<file path="config.mk">
export PLATFORM = asap7
export DESIGN_NAME = ram_bank_scheduler
export DESIGN_NICKNAME = d
export VERILOG_FILES = /design/src/rtl/ram_bank_scheduler.sv
export SDC_FILE = /design/constraint.sdc
export NUM_CORES = 1
export LEC_CHECK = 0
export ABC_CLOCK_PERIOD_IN_PS = 390
export BUFFER_PORTS_ARGS = -buffer_cell BUFx3_ASAP7_75t_R
export CAP_MARGIN = 20
export CORE_UTILIZATION = 51
export CORNER = TC
export DETAILED_ROUTE_END_ITERATION = 12
export PLACE_DENSITY = 0.78
export SETUP_SLACK_MARGIN = 40.0
export SLEW_MARGIN = 20
export SYNTH_ARGS = -nofsm -noshare
export SYNTH_HDL_FRONTEND = slang
export SYNTH_SLANG_ARGS = --single-unit
</file>
<file path="constraint.sdc">
# times in ps, capacitances in fF
create_clock -name iclk -period 390 [get_ports iclk]
set_clock_uncertainty 20 [all_clocks]
set_input_delay 39 -clock iclk [delete_from_list [all_inputs] [get_ports iclk]]
set_output_delay 39 -clock iclk [all_outputs]
set_load 1 [all_outputs]
</file>
<file path="src/rtl/ram_bank_scheduler.sv">
// ram_bank_scheduler: passes RAM banks round a FREE -> FILLED -> PROCESSED ring
// between the fill, process and drain stages of the SD encrypt/decrypt flow.
// Each stage requests a bank, holds it while its grant is high and releases it
// with a one-cycle done pulse. A released bank becomes the downstream stage's.
module ram_bank_scheduler #(
  parameter int NBANKS = 4
) (
  input  logic       iclk,
  input  logic       irst,
  input  logic       iflush,
  input  logic       ifill_req,
  input  logic       iproc_req,
  input  logic       idrain_req,
  input  logic       ifill_done,
  input  logic       iproc_done,
  input  logic       idrain_done,
  output logic       ofill_grant,
  output logic       oproc_grant,
  output logic       odrain_grant,
  output logic [2:0] ofill_bank,
  output logic [2:0] oproc_bank,
  output logic [2:0] odrain_bank,
  output logic [3:0] ofree_cnt,
  output logic [3:0] ofilled_cnt,
  output logic [3:0] oproc_cnt,
  output logic       oidle,
  output logic       oerr
);

  // Stage index s: 0 = fill, 1 = process, 2 = drain.
  // Class index c: 0 = free, 1 = filled, 2 = processed.
  // Stage s takes banks from class s and releases them into class (s+1) mod 3.
  localparam int         NST       = 3;
  localparam logic [2:0] LAST_BANK = 3'(NBANKS - 1);
  localparam logic [3:0] FULL_CNT  = 4'(NBANKS);

  typedef enum logic {
    ST_IDLE = 1'b0,
    ST_HELD = 1'b1
  } stage_st_t;

  stage_st_t  r_st   [NST];
  logic [2:0] r_ptr  [NST];
  logic [2:0] r_bank [NST];
  logic [3:0] r_cnt  [NST];
  logic       r_err;
  logic       r_idle;

  logic [NST-1:0] w_req;
  logic [NST-1:0] w_done;
  logic [NST-1:0] w_grant;
  logic [NST-1:0] w_release;
  logic [NST-1:0] w_bad_done;
  logic [NST-1:0] w_held_nxt;
  logic [3:0]     w_cnt_nxt [NST];
  logic           w_idle_nxt;

  assign w_req  = {idrain_req, iproc_req, ifill_req};
  assign w_done = {idrain_done, iproc_done, ifill_done};

  // Per-stage grant/release decisions and the next class counts.
  always_comb begin
    // NOTE: every output of this block gets a default first, so no path can
    // leave a value unassigned and infer a latch.
    w_grant    = '0;
    w_release  = '0;
    w_bad_done = '0;
    w_held_nxt = '0;
    for (int s = 0; s < NST; s++) begin
      w_grant[s]    = (r_st[s] == ST_IDLE) && w_req[s] && (r_cnt[s] != 4'd0);
      w_release[s]  = (r_st[s] == ST_HELD) && w_done[s];
      w_bad_done[s] = (r_st[s] == ST_IDLE) && w_done[s];
      w_held_nxt[s] = w_grant[s] || ((r_st[s] == ST_HELD) && !w_done[s]);
    end
    // A class gains a bank when its upstream stage releases and loses one
    // when its consuming stage is granted; both in one cycle cancel out.
    w_cnt_nxt[0] = r_cnt[0] + {3'b000, w_release[2]} - {3'b000, w_grant[0]};
    w_cnt_nxt[1] = r_cnt[1] + {3'b000, w_release[0]} - {3'b000, w_grant[1]};
    w_cnt_nxt[2] = r_cnt[2] + {3'b000, w_release[1]} - {3'b000, w_grant[2]};
    w_idle_nxt   = (w_cnt_nxt[0] == FULL_CNT) && (w_held_nxt == '0);
  end

  // Stage FSMs, ring pointers, class counters and status flags.
  always_ff @(posedge iclk or posedge irst) begin
    // NOTE: the bank registers are reset along with the rest so the bank
    // outputs read 0 out of reset, as the downstream mux expects.
    if (irst) begin
      for (int s = 0; s < NST; s++) begin
        r_st[s]   <= ST_IDLE;
        r_ptr[s]  <= '0;
        r_bank[s] <= '0;
      end
      r_cnt[0] <= FULL_CNT;
      r_cnt[1] <= '0;
      r_cnt[2] <= '0;
      r_err    <= 1'b0;
      r_idle   <= 1'b1;
    end else if (iflush) begin
      for (int s = 0; s < NST; s++) begin
        r_st[s]   <= ST_IDLE;
        r_ptr[s]  <= '0;
        r_bank[s] <= '0;
      end
      r_cnt[0] <= FULL_CNT;
      r_cnt[1] <= '0;
      r_cnt[2] <= '0;
      r_err    <= 1'b0;
      r_idle   <= 1'b1;
    end else begin
      // NOTE: non-blocking assignments throughout, so every register here
      // updates from values sampled at the same edge.
      for (int s = 0; s < NST; s++) begin
        if (w_grant[s]) begin
          r_st[s]   <= ST_HELD;
          r_bank[s] <= r_ptr[s];
        end else if (w_release[s]) begin
          r_st[s]  <= ST_IDLE;
          r_ptr[s] <= (r_ptr[s] == LAST_BANK) ? 3'd0 : r_ptr[s] + 3'd1;
        end
        r_cnt[s] <= w_cnt_nxt[s];
      end
      if (|w_bad_done) begin
        r_err <= 1'b1;
      end
      r_idle <= w_idle_nxt;
    end
  end

  assign ofill_grant  = (r_st[0] == ST_HELD);
  assign oproc_grant  = (r_st[1] == ST_HELD);
  assign odrain_grant = (r_st[2] == ST_HELD);
  assign ofill_bank   = r_bank[0];
  assign oproc_bank   = r_bank[1];
  assign odrain_bank  = r_bank[2];
  assign ofree_cnt    = r_cnt[0];
  assign ofilled_cnt  = r_cnt[1];
  assign oproc_cnt    = r_cnt[2];
  assign oidle        = r_idle;
  assign oerr         = r_err;

endmodule

</file>
Word level (Yosys, flattened, before mapping):

Cells that the tools add are included.

* multipliers: 0
* shift operators: 0
* divide/modulo/power cells: 0
* $add $sub $neg: 9
* bitwise gates (word level): 3
* magnitude comparators: 0
* reduce and logical (&&, ||, !) cells: 40
* eq/ne operators: 7
* multiplexer cells: 25

Operator list (count)
* $mux W3: 13
* $mux W9: 2
* $logic_and A1 B1 Y1: 16
* $reduce_bool A2 Y1: 7
* $add A4 B1 Y4: 3
* $mux W12: 1
* $reduce_bool A4 Y1: 3
* $sub A4 B1 Y4: 3
* $add A3 B1 Y3 const B: 3
* $eq A3 B2 Y1 const B: 3
* $mux W1: 9
* $reduce_bool A3 Y1: 3
* $ne A2 B2 Y1 const B: 3
* $reduce_and A2 Y1: 3
* $eq A4 B3 Y1 const B: 1
* $logic_not A1 Y1: 3
* $logic_not A3 Y1: 1
* $logic_or A1 B1 Y1: 3
* $not A1 Y1: 3
* $reduce_or A3 Y1: 1

* RAM bits: 0
* word-level logic and storage cells: 98
* memory bits (read-only): 0
* output and inout bits: 26
* latch bits: 0
* input port bits: 9
* bits in registers: 35
* memories kept: 0

Logic depth before layout (Yosys ltp):

Gate-level depths: netlist of run 1.

* depth in word-level cells: 7
* mapped depth: 11
* depth with buffers taken out: 10

Worst setup path after synthesis of run 1:

OpenSTA, ideal clock, no wires.

* path type: register -> register
* start: register r_cnt, in the netlist ofree_cnt[1]
* end: register r_idle (netlist: oidle)
* arrival time: 354.8 ps
* stages on the path, launching flop included: 11
* path buffers: 0
* required time: 350.0 ps
* slack: -4.8 ps
* cell sequence: DFFASRHQNx1 AND3x2 AO21x2 XNOR2x1 NOR2x1 FAx1 XNOR2x2 XNOR2x2 AND4x1 AO21x1 OA211x2

* word-level cells in the longest chain between the ends: 6
* elaborated cells on any way between the ends: 9

RTL lines
* from (decl): RTL line 45 `logic [3:0] r_cnt [NST];`
* from (signal, indexed assignment): RTL line 120 `r_cnt[s] <= w_cnt_nxt[s];`
* branches (longest 4 deep; another with $add A4 B1 Y4)
* $logic_and A1 B1 Y1 *: RTL line 80 `w_idle_nxt = (w_cnt_nxt[0] == FULL_CNT) && (w_held_nxt == '0);`
* $mux W1 *: RTL line 98 `end else if (iflush) begin`
* to (signal assigned): RTL line 125 `r_idle <= w_idle_nxt;`
* to (decl): RTL line 47 `logic r_idle;`

Every way passes the cells marked *.
A chain may end at the register's enable or synchronous reset.

Final worst setup path of run 1:

* start: register r_cnt, in the netlist ofree_cnt[0]
* end: register r_idle (netlist: oidle)

The elaborated chain is that of the path after synthesis.

==> out/results.md, run 1 <==
## Status
• complete, no violations — outcome

## Setup path
• reg2reg — critical setup path kind
• ofree_cnt[0]$_DFF_PP0_ — source of the critical timing path
• 404 ps — required arrival time at the worst endpoint
• oidle$_DFF_PP1_ — timing endpoint of the critical path
• register — critical path endpoint category
• 389 ps — Crit path arrival time
• register — sort of element at the start of the critical path
• oidle$_DFF_PP1_ — worst flop-to-flop path endpoint
• ofree_cnt[0]$_DFF_PP0_ — reg2reg start
• 3 — peak fanout along the critical path
• 15 ps — FF-to-FF setup slack
• 10 — logic depth of the worst register-to-register path

## Final layout
• 332 — number of cells in the finished layout apart from fillers
• BUFx3_ASAP7_75t_R — most common cell after layout, fill and taps aside
• 29.4% — layout overhead on the synthesized area
• BUFx3_ASAP7_75t_R (50), INVx1_ASAP7_75t_R (36), DFFASRHQNx1_ASAP7_75t_R (35), TIEHIx1_ASAP7_75t_R (35), OA211x2_ASAP7_75t_R (14) — highest-count cells in the layout ignoring fill and taps
• 290 — Post-layout nets
• 0 — number of diodes
• 0.417 — layout cell share with drive strength beyond 1
• 35.9 sq um — summed area of non-filler cells in the final layout

## Worst hold path
• in2reg — kind of path behind the tightest hold check

## Timing
• 0 — setup violators final
• 107 ps — Slew @ Worst Pin
• 0 — final count of pins violating max slew
• 0 — endpoints failing hold
• 2670 MHz — Achievable Freq
• true — setup repair after global routing missed its margin
• 15.5 ps — setup slack of the critical path after layout
• 0.960 — Tcrit/Tclk final
• 11.3 ps — worst hold slack across all endpoints
• 375 ps — final critical-path required period
• 0.665 — worst-case headroom to the max-slew limit

## Power
• 12,700 nW/um^2 — power per unit of standard cell area
• 0.290 — portion of total power attributed to sequential cells
• 0.292 mW — cell internal power dissipation
• 25.9 nW — Lkg Pwr
• 0.357 — Sw Share
• 0.143 — power share of the clock group
• 0.162 mW — sw power
• 0.567 — combinational share of power
• 2730 uV — maximum VDD drop

## Logic synthesis
• DFFASRHQNx1_ASAP7_75t_R (48%), XNOR2x2_ASAP7_75t_R (6.4%), OA211x2_ASAP7_75t_R (5.9%) — largest cells by area after synthesis
• 35 — flops & latches, synth
• 0.149 sq um — post-synthesis average cell area
• 1 — number of synthesis warnings
• 0.478 — top cell type's share of synthesized area
• 186 — gate count of the mapped netlist
• DFFASRHQNx1_ASAP7_75t_R — cell type with the largest total area after synthesis
• 36 — Synth cell types
• 27.7 sq um — Post-Syn Area
• 0.478 — sequential element share of the synthesized area

## Routing
• 1.47 um — routed wirelength normalized by instance count
• 0 — number of nets with antenna violations after detailed routing
• 30 — starting DRC count in detailed routing
• 487 um — detailed-route wire length
• 5.61 — average vias per placed instance
• 0 — DRC Markers
• 1,861 — total number of vias
• 2 — 1st-pass router iterations

## Place
• 34 — number of buffers inserted by port buffering
• 314 — Placed Instances
• 364 um — half-perimeter wire length after placement
• 0.503 — Routability Congestion
• 13.9 ps — Worst Setup Slack post-DPL
• 34.3 sq um — post-placement cell area

## Global route
• 0.0714 — all-layer global routing usage
• 36 — pin count of the biggest net entering global routing
• 1,893 — via count of the first global-routing pass
• 0 — leftover overflow at the end of global routing
• 808 um — wire length of the first global-routing pass

## Floorplan
• 35 — number of top-level design ports
• 9.38 um — chip height
• 27 — num rows
• 9.38 um — floorplan die width
• 0.518 — initial core utilization
• 87.9 sq um — area of the die
• 53.5 sq um — area of the core

## CTS
• done — TritonCTS clock tree
• 2 — maximum root-to-sink buffer count
• 52 ps — insertion delay to the later sink of the worst-skew pair
• 35 — Sinks on Clock Net
• 5 — number of buffers created by CTS
• 32 ps — Reg clk slew, reported paths
• BUFx2_ASAP7_75t_R — clock tree root driver cell
• 2 — Clock H-tree levels

## Job
• 0 — max-capacitance violation count

==> worst min path at each step <==
stage | from | to | slack (ps) | cells past startpoint
6_report | ifill_done | ofill_grant$_DFFE_PP0P_ | 11 | 4
5_1_grt | idrain_done | odrain_grant$_DFFE_PP0P_ | 9 | 4
4_1_cts | idrain_done | odrain_grant$_DFFE_PP0P_ | 10 | 4
3_5_place_dp | iflush | oproc_grant$_DFFE_PP0P_ | 44 | 2
3_3_place_gp | iflush | oproc_grant$_DFFE_PP0P_ | 44 | 2
2_1_floorplan | idrain_done | odrain_grant$_DFFE_PP0P_ | 32 | 2
==> metal layers <==
metal / vias up / global-route usage / wire length, um
M4: 26 / 0.0267 / 38
M1: 728 / - / -
M2: 1014 / 0.143 / 178
M3: 93 / 0.152 / 250
M6: 0 / 0 / 0
M7: - / 0 / 0
M5: 0 / 0.0260 / 19
==> critical path, cell delays in order (launching register included) <==
cell	delay, ps
DFFASRHQNx1_ASAP7_75t_R	64
AND3x2_ASAP7_75t_R	35
AO21x2_ASAP7_75t_R	26
XNOR2x1_ASAP7_75t_R	25
NOR2x1_ASAP7_75t_R	17
FAx1_ASAP7_75t_R	25
XNOR2x2_ASAP7_75t_R	42
XNOR2x2_ASAP7_75t_R	30
AND4x1_ASAP7_75t_R	30
AO21x1_ASAP7_75t_R	18
OA211x2_ASAP7_75t_R	26
==> per-stage QoR <==
stage          power (mW)   util  TNS, ps
2_1_floorplan       0.319      -    -4.63
5_1_grt             0.472  0.671        0
6_report            0.455  0.671        0
4_1_cts             0.451  0.666        0
3_3_place_gp        0.381  0.641        0
3_5_place_dp        0.384  0.641        0
==> registers in the layout, summed over array words and instances, names as in the netlist <==
register / cells
odrain_bank: 3
odrain_grant: 1
oerr: 1
ofill_bank: 3
ofill_grant: 1
ofilled_cnt: 4
ofree_cnt: 4
oidle: 1
oproc_bank: 3
oproc_cnt: 4
oproc_grant: 1
r_ptr: 9
==> power by group through the flow <==
stage | registers, mW | clock network (mW) | logic (mW)
after global routing | 0.134 | 0.0691 | 0.269
after detailed placement | 0.136 | 0 | 0.248
after floorplan | 0.139 | 0 | 0.180
final | 0.132 | 0.0649 | 0.258
after CTS | 0.132 | 0.0659 | 0.253
after global placement | 0.135 | 0 | 0.245
==> repair_timing <==
action / in CTS / in global routing
setup buffers: 2 / 3
hold endpoints to repair: 14 / 0
endpoints found under the setup margin: 2 / 2
gates resized for setup: 0 / 0
hold buffers: 6 / 0
pin swaps: 4 / 4
==> cell usage after synthesis <==
master / n
INVx1_ASAP7_75t_R: 36
DFFASRHQNx1_ASAP7_75t_R: 35
OA211x2_ASAP7_75t_R: 14
NAND2x1_ASAP7_75t_R: 13
XNOR2x2_ASAP7_75t_R: 11
NOR2x1_ASAP7_75t_R: 10
AND2x2_ASAP7_75t_R: 8
AND3x1_ASAP7_75t_R: 5
AO21x1_ASAP7_75t_R: 5
OR2x2_ASAP7_75t_R: 5
OR3x1_ASAP7_75t_R: 4
BUFx2_ASAP7_75t_R: 3
FAx1_ASAP7_75t_R: 3
XNOR2x1_ASAP7_75t_R: 3
XOR2x2_ASAP7_75t_R: 3
AND2x4_ASAP7_75t_R: 2
AND3x2_ASAP7_75t_R: 2
AND4x1_ASAP7_75t_R: 2
AOI21x1_ASAP7_75t_R: 2
NAND2x2_ASAP7_75t_R: 2
OA21x2_ASAP7_75t_R: 2
OAI21x1_ASAP7_75t_R: 2
AND4x2_ASAP7_75t_R: 1
AND5x1_ASAP7_75t_R: 1
AO21x2_ASAP7_75t_R: 1
AO221x1_ASAP7_75t_R: 1
AO22x1_ASAP7_75t_R: 1
AO32x1_ASAP7_75t_R: 1
AOI211x1_ASAP7_75t_R: 1
BUFx3_ASAP7_75t_R: 1
BUFx6f_ASAP7_75t_R: 1
INVx4_ASAP7_75t_R: 1
OA22x2_ASAP7_75t_R: 1
OR4x1_ASAP7_75t_R: 1
OR5x1_ASAP7_75t_R: 1
TIEHIx1_ASAP7_75t_R: 1
==> cell families after synthesis <==
group,synth area share
adders and majority gates,0.0221
xor gates and xnor gates,0.0998
other,0.00158
buffers and inverters,0.0762
DFF,0.478
and+or+nand+nor,0.194
AOI/OAI and AO/OA,0.128
==> layout make-up <==
| cell class | count | area [sq um] |
|---|---|---|
| tie cells | 35 | 1.53 |
| clock buffers | 7 | 0.744 |
| repair buffers | 56 | 4.81 |
| flip-flops and latches | 35 | 13.3 |
| multi-input cells | 108 | 12.3 |
| well taps | 54 | 1.57 |
| fillers | 287 | 17.6 |
| inverters | 37 | 1.66 |
(Power assumes the default switching activity.)
==> run 2: changes to the inputs <==
Settings changed: BUFFER_PORTS_ARGS -buffer_cell BUFx3_ASAP7_75t_R to not set, CORE_UTILIZATION 51 to 55, CTS_CLUSTER_DIAMETER set to 30, DONT_BUFFER_PORTS set to 1, MAX_ROUTING_LAYER set to M5, PLACE_DENSITY 0.78 to 0.77.
==> out/results.md, run 2 (synthesized netlist as in run 1, its figures left out) <==
## Status
• complete, no violations — outcome

## Setup path
• 405 ps — required arrival time at the worst endpoint, about the same
• reg2reg — critical setup path kind
• oidle$_DFF_PP1_ — worst flop-to-flop path endpoint
• 10 — logic depth of the worst register-to-register path, unchanged
• 387 ps — Crit path arrival time, -2 ps
• register — critical path endpoint category
• 18 ps — FF-to-FF setup slack, +3 ps
• ofree_cnt[0]$_DFF_PP0_ — reg2reg start
• 2 — peak fanout along the critical path, -1
• register — sort of element at the start of the critical path

## Routing
• 480 um — detailed-route wire length, -1.4%
• 4 — 1st-pass router iterations, +2
• 1.51 um — routed wirelength normalized by instance count, +2.9%
• 5.84 — average vias per placed instance, +4.2%
• 49 — starting DRC count in detailed routing, +63%
• 0 — number of nets with antenna violations after detailed routing, unchanged
• 0 — DRC Markers, unchanged
• 1,857 — total number of vias, -0.21%

## Final layout
• 0 — number of diodes, unchanged
• 265 — number of fill cells, -7.7%
• r_ptr — Largest Register
• 0.395 — layout cell share with drive strength beyond 1, -0.0225
• 278 — Post-layout nets, -4.1%
• INVx1_ASAP7_75t_R (36), DFFASRHQNx1_ASAP7_75t_R (35), TIEHIx1_ASAP7_75t_R (35) — highest-count cells in the layout ignoring fill and taps
• 9 — flip-flop count of the largest register, all copies and words added, unchanged
• 24.7% — layout overhead on the synthesized area
• 34.6 sq um — summed area of non-filler cells in the final layout, -3.7%
• INVx1_ASAP7_75t_R — most common cell after layout, fill and taps aside

## Floorplan
• 26 — num rows, -3.7%
• 9.10 um — floorplan die width, -2.9%
• 0.559 — initial core utilization, +0.0405
• 49.7 sq um — area of the core, -7.2%
• 9.10 um — chip height, -2.9%
• 35 — number of top-level design ports, unchanged
• 82.8 sq um — area of the die, -5.7%

## Timing
• true — setup repair after global routing missed its margin
• 178 ps — Slew @ Worst Pin, +71.0 ps
• 0 — setup violators final, unchanged
• 372 ps — final critical-path required period, -3.00 ps
• 0.443 — worst-case headroom to the max-slew limit, -0.222
• 0.953 — Tcrit/Tclk final, -0.00769
• 0 — endpoints failing hold, unchanged
• 0 — final count of pins violating max slew, unchanged
• 2690 MHz — Achievable Freq, +0.81%
• 3.84 ps — worst hold slack across all endpoints, -7.44 ps

## Job
• 0 — max-capacitance violation count, unchanged

## Power
• 0.293 — portion of total power attributed to sequential cells, +0.003
• 12,900 nW/um^2 — power per unit of standard cell area, +1.9%
• 0.285 mW — cell internal power dissipation, -2.6%
• 23.6 nW — Lkg Pwr, -8.9%
• 0.146 — power share of the clock group, +0.003
• 0.362 — Sw Share, +0.00509
• 2790 uV — maximum VDD drop, +2.5%
• 0.162 mW — sw power, -0.37%
• 0.561 — combinational share of power, -0.006

## Worst hold path
• in2async — kind of path behind the tightest hold check

## CTS
• 2 — maximum root-to-sink buffer count, unchanged
• 2 — Clock H-tree levels, unchanged
• 35 — Sinks on Clock Net, unchanged
• 32 ps — Reg clk slew, reported paths, about the same
• 51 ps — insertion delay to the later sink of the worst-skew pair, about the same
• 5 — number of buffers created by CTS, unchanged
• done — TritonCTS clock tree
• BUFx2_ASAP7_75t_R — clock tree root driver cell

## Place
• 0.555 — Routability Congestion, +10%
• 351 um — half-perimeter wire length after placement, -3.6%
• 0 — number of buffers inserted by port buffering, -100%
• 31.4 sq um — post-placement cell area, -8.4%

## Global route
• 0.104 — all-layer global routing usage, +0.0324
• 797 um — wire length of the first global-routing pass, -1.4%
• 21 — pin count of the biggest net entering global routing, -42%
• 0 — leftover overflow at the end of global routing, unchanged
• 1,771 — via count of the first global-routing pass, -6.4%

-- run 2: cell count changes in the layout (fill, tap and decap cells not counted), sizes merged --
cell  previous run  this run
BUF             63        51
-- run 2: worst max path at each step --
stage / startpoint / endpoint / slack (ps) / depth (start not counted)
after global routing: ofree_cnt[0]$_DFF_PP0_ / oidle$_DFF_PP1_ / 10 / 10
after CTS: ofree_cnt[1]$_DFF_PP0_ / oidle$_DFF_PP1_ / 13 / 10
after global placement: ofree_cnt[0]$_DFF_PP0_ / oidle$_DFF_PP1_ / 20 / 10
after floorplan: ofree_cnt[0]$_DFF_PP0_ / oidle$_DFF_PP1_ / -5 / 10
after detailed placement: ofree_cnt[1]$_DFF_PP0_ / oidle$_DFF_PP1_ / 14 / 10
final: ofree_cnt[0]$_DFF_PP0_ / oidle$_DFF_PP1_ / 18 / 10
-- run 2: power by group through the flow --
stage	clock, mW	combinational, mW	sequential, mW
2_1_floorplan	0	0.180	0.139
3_3_place_gp	0	0.211	0.135
3_5_place_dp	0	0.212	0.135
4_1_cts	0.0664	0.242	0.132
5_1_grt	0.0697	0.262	0.133
6_report	0.0651	0.251	0.131
-- run 2: cell type report --
type	instances	area [sq um]	share of cell area
clock buffers	7	0.744	0.0215
inverters	37	1.66	0.0480
multi-input cells	108	12.3	0.357
flip-flops and latches	35	13.3	0.383
well taps	52	1.52	0.0438
tie cells	35	1.53	0.0442
repair buffers	44	3.54	0.102
-- run 2: routing by layer --
metal	track usage	routed length, um
M2	0.166	168
M3	0.163	236
M4	0.0247	46
M5	0.0371	28
M6	-	0
M7	-	0
-- run 2: what timing repair did --
item	in CTS	in global routing
pin swaps	4	5
resized for setup	0	1
setup endpoints to repair	2	4
endpoints found under the hold margin	31	1
hold buffers	24	1
setup buffers	3	4
-- run 2: worst max-delay path: stages (launching register included) --
cell,delay (ps)
DFFASRHQNx1_ASAP7_75t_R,64
AND3x2_ASAP7_75t_R,33
AO21x2_ASAP7_75t_R,25
XNOR2x1_ASAP7_75t_R,27
NOR2x1_ASAP7_75t_R,18
FAx1_ASAP7_75t_R,26
XNOR2x2_ASAP7_75t_R,41
XNOR2x2_ASAP7_75t_R,29
AND4x1_ASAP7_75t_R,30
AO21x1_ASAP7_75t_R,18
OA211x2_ASAP7_75t_R,26
-- run 2: metrics by stage --
| stage | setup TNS [ps] | power (mW) | instances | utilization | setup WS [ps] |
|---|---|---|---|---|---|
| floorplan | -4.63 | 0.319 | 220 | - | -4.63 |
| global placement | 0 | 0.346 | 279 | 0.632 | 19.6 |
| detailed placement | 0 | 0.347 | 279 | 0.632 | 13.8 |
| CTS | 0 | 0.440 | 313 | 0.688 | 12.9 |
| global route | 0 | 0.465 | 318 | 0.697 | 9.76 |
| finish | 0 | 0.447 | 318 | 0.697 | 18.5 |
==> run 3: changes to the inputs <==
Settings changed: RECOVER_POWER set to 50.
==> out/results.md, run 3 (synthesized netlist as in run 1, its figures left out) <==
## Status
• complete, no violations — outcome

## Floorplan
• 35 — number of top-level design ports, unchanged
• 49.7 sq um — area of the core, unchanged
• 82.8 sq um — area of the die, unchanged
• 9.10 um — chip height, unchanged
• 9.10 um — floorplan die width, unchanged
• 26 — num rows, unchanged
• 0.559 — initial core utilization, unchanged

## Final layout
• r_ptr — Largest Register
• INVx1_ASAP7_75t_R — most common cell after layout, fill and taps aside
• INVx1_ASAP7_75t_R (36), DFFASRHQNx1_ASAP7_75t_R (35), TIEHIx1_ASAP7_75t_R (35) — highest-count cells in the layout ignoring fill and taps
• 0 — number of diodes, unchanged
• 9 — flip-flop count of the largest register, all copies and words added, unchanged
• 0.391 — layout cell share with drive strength beyond 1, -0.00376
• 278 — Post-layout nets, unchanged
• 0.693 — Final Core Density, -0.00323
• 24.1% — layout overhead on the synthesized area

## Setup path
• 405 ps — required arrival time at the worst endpoint, about the same
• register — sort of element at the start of the critical path
• reg2reg — critical setup path kind
• 2 — peak fanout along the critical path, unchanged
• register — critical path endpoint category
• 387 ps — Crit path arrival time, about the same

## Routing
• 481 um — detailed-route wire length, +0.21%
• 1,862 — total number of vias, +0.27%
• 1.51 um — routed wirelength normalized by instance count, +0.21%
• 49 — starting DRC count in detailed routing, unchanged
• 5.86 — average vias per placed instance, +0.27%
• 4 — 1st-pass router iterations, unchanged
• 0 — DRC Markers, unchanged
• 0 — number of nets with antenna violations after detailed routing, unchanged

## CTS
• 5 — number of buffers created by CTS, unchanged
• done — TritonCTS clock tree
• 32 ps — Reg clk slew, reported paths, about the same
• 2 — maximum root-to-sink buffer count, unchanged
• 2 — Clock H-tree levels, unchanged
• 51 ps — insertion delay to the later sink of the worst-skew pair, about the same
• 35 — Sinks on Clock Net, unchanged
• BUFx2_ASAP7_75t_R — clock tree root driver cell

## Timing
• 0 — final count of pins violating max slew, unchanged
• 372 ps — final critical-path required period, +0.836 ps
• 0 — setup violators final, unchanged
• 0 — endpoints failing hold, unchanged
• 0 ps — setup tns final, unchanged
• 173 ps — Slew @ Worst Pin, -5.21 ps
• 2690 MHz — Achievable Freq, -0.22%
• 17.7 ps — setup slack of the critical path after layout, -0.836 ps
• 0.459 — worst-case headroom to the max-slew limit, +0.0163
• 0.955 — Tcrit/Tclk final, +0.00214
• true — setup repair after global routing missed its margin

## Job
• 0 — max-capacitance violation count, unchanged

## Power
• 23.3 nW — Lkg Pwr, -1.3%
• 12,900 nW/um^2 — power per unit of standard cell area, +0.11%
• 0.445 mW — overall power after layout, -0.36%
• 2760 uV — maximum VDD drop, -1.3%

## Global route
• 797 um — wire length of the first global-routing pass, unchanged
• 0 — leftover overflow at the end of global routing, unchanged
• 0.104 — all-layer global routing usage, unchanged
• 1,771 — via count of the first global-routing pass, unchanged
• 21 — pin count of the biggest net entering global routing, unchanged

## Place
• 0 — number of buffers inserted by port buffering, unchanged
• 0.555 — Routability Congestion, unchanged
• 351 um — half-perimeter wire length after placement, unchanged
• 13.8 ps — Worst Setup Slack post-DPL, unchanged

## Worst hold path
• in2async — kind of path behind the tightest hold check

[run 3: changes by cell type in the layout (fill, tap and decap cells not counted)]
cell                 previous run  this run
NAND2x1_ASAP7_75t_R            13        14
NAND2x2_ASAP7_75t_R             2         1
BUFx2_ASAP7_75t_R              30        33
BUFx3_ASAP7_75t_R              18        16
BUFx6f_ASAP7_75t_R              1         0
[run 3: what timing repair did]
item / 4_1_cts / 5_1_grt
hold buffers: 24 / 1
resized for setup: 0 / 1
setup endpoints to repair: 2 / 4
setup buffers: 3 / 4
pin swaps: 4 / 5
endpoints found under the hold margin: 31 / 1
[run 3: power breakdown]
group	internal, mW	total, mW	switching (mW)
clock	0.0323	0.0651	0.0328
sequential	0.114	0.131	0.0166
combinational	0.137	0.249	0.112
total	0.284	0.445	0.161
[run 3: final timing paths]
kind / cells past startpoint / slack [ps] / to / from
worst max-delay path: 10 / 18 / oidle$_DFF_PP1_ / ofree_cnt[0]$_DFF_PP0_
worst min-delay path: 2 / 2 / r_ptr[5]$_DFFE_PP0P_ / irst
worst max register to register: 10 / 18 / oidle$_DFF_PP1_ / ofree_cnt[0]$_DFF_PP0_
worst min register to register: 1 / 55 / r_ptr[5]$_DFFE_PP0P_ / r_ptr[4]$_DFFE_PP0P_
max in group asynchronous: 3 / 235 / ofree_cnt[1]$_DFF_PP0_ / irst
min in group iclk: 4 / 5 / r_ptr[6]$_DFFE_PP0P_ / ifill_done
[run 3: cell type report]
cell class | instances | area, sq um
fill | 270 | 15.2
inverter | 37 | 1.66
clock buffer | 7 | 0.744
tie | 35 | 1.53
multi-input combinational | 108 | 12.3
sequential | 35 | 13.3
timing repair buffer | 44 | 3.44
tap | 52 | 1.52
[run 3: through the flow]
step	hold slack [ps]	cells	area [sq um]
2_1_floorplan	31.5	220	29.2
3_3_place_gp	15.5	279	31.4
3_5_place_dp	15.7	279	31.4
4_1_cts	0.675	313	34.2
5_1_grt	1.46	318	34.4
6_report	2.48	318	34.4
[run 3: metal layers]
metal  vias to the layer above  part of all wire  track usage  wire (um)
M4                          28             0.094       0.0247         45
M5                           0             0.058       0.0371         28
M2                        1027              0.35        0.166        168
M6                           0                 0            -          0
M1                         704                 -            -          -
M3                         103              0.49        0.163        238
M7                           -                 0            -          0
[run 3: critical path: stages, from the launching register on]
cell and delay (ps):
DFFASRHQNx1_ASAP7_75t_R 64, AND3x2_ASAP7_75t_R 33, AO21x2_ASAP7_75t_R 25, XNOR2x1_ASAP7_75t_R 27
NOR2x1_ASAP7_75t_R 19, FAx1_ASAP7_75t_R 26, XNOR2x2_ASAP7_75t_R 41, XNOR2x2_ASAP7_75t_R 30
AND4x1_ASAP7_75t_R 30, AO21x1_ASAP7_75t_R 18, OA211x2_ASAP7_75t_R 26
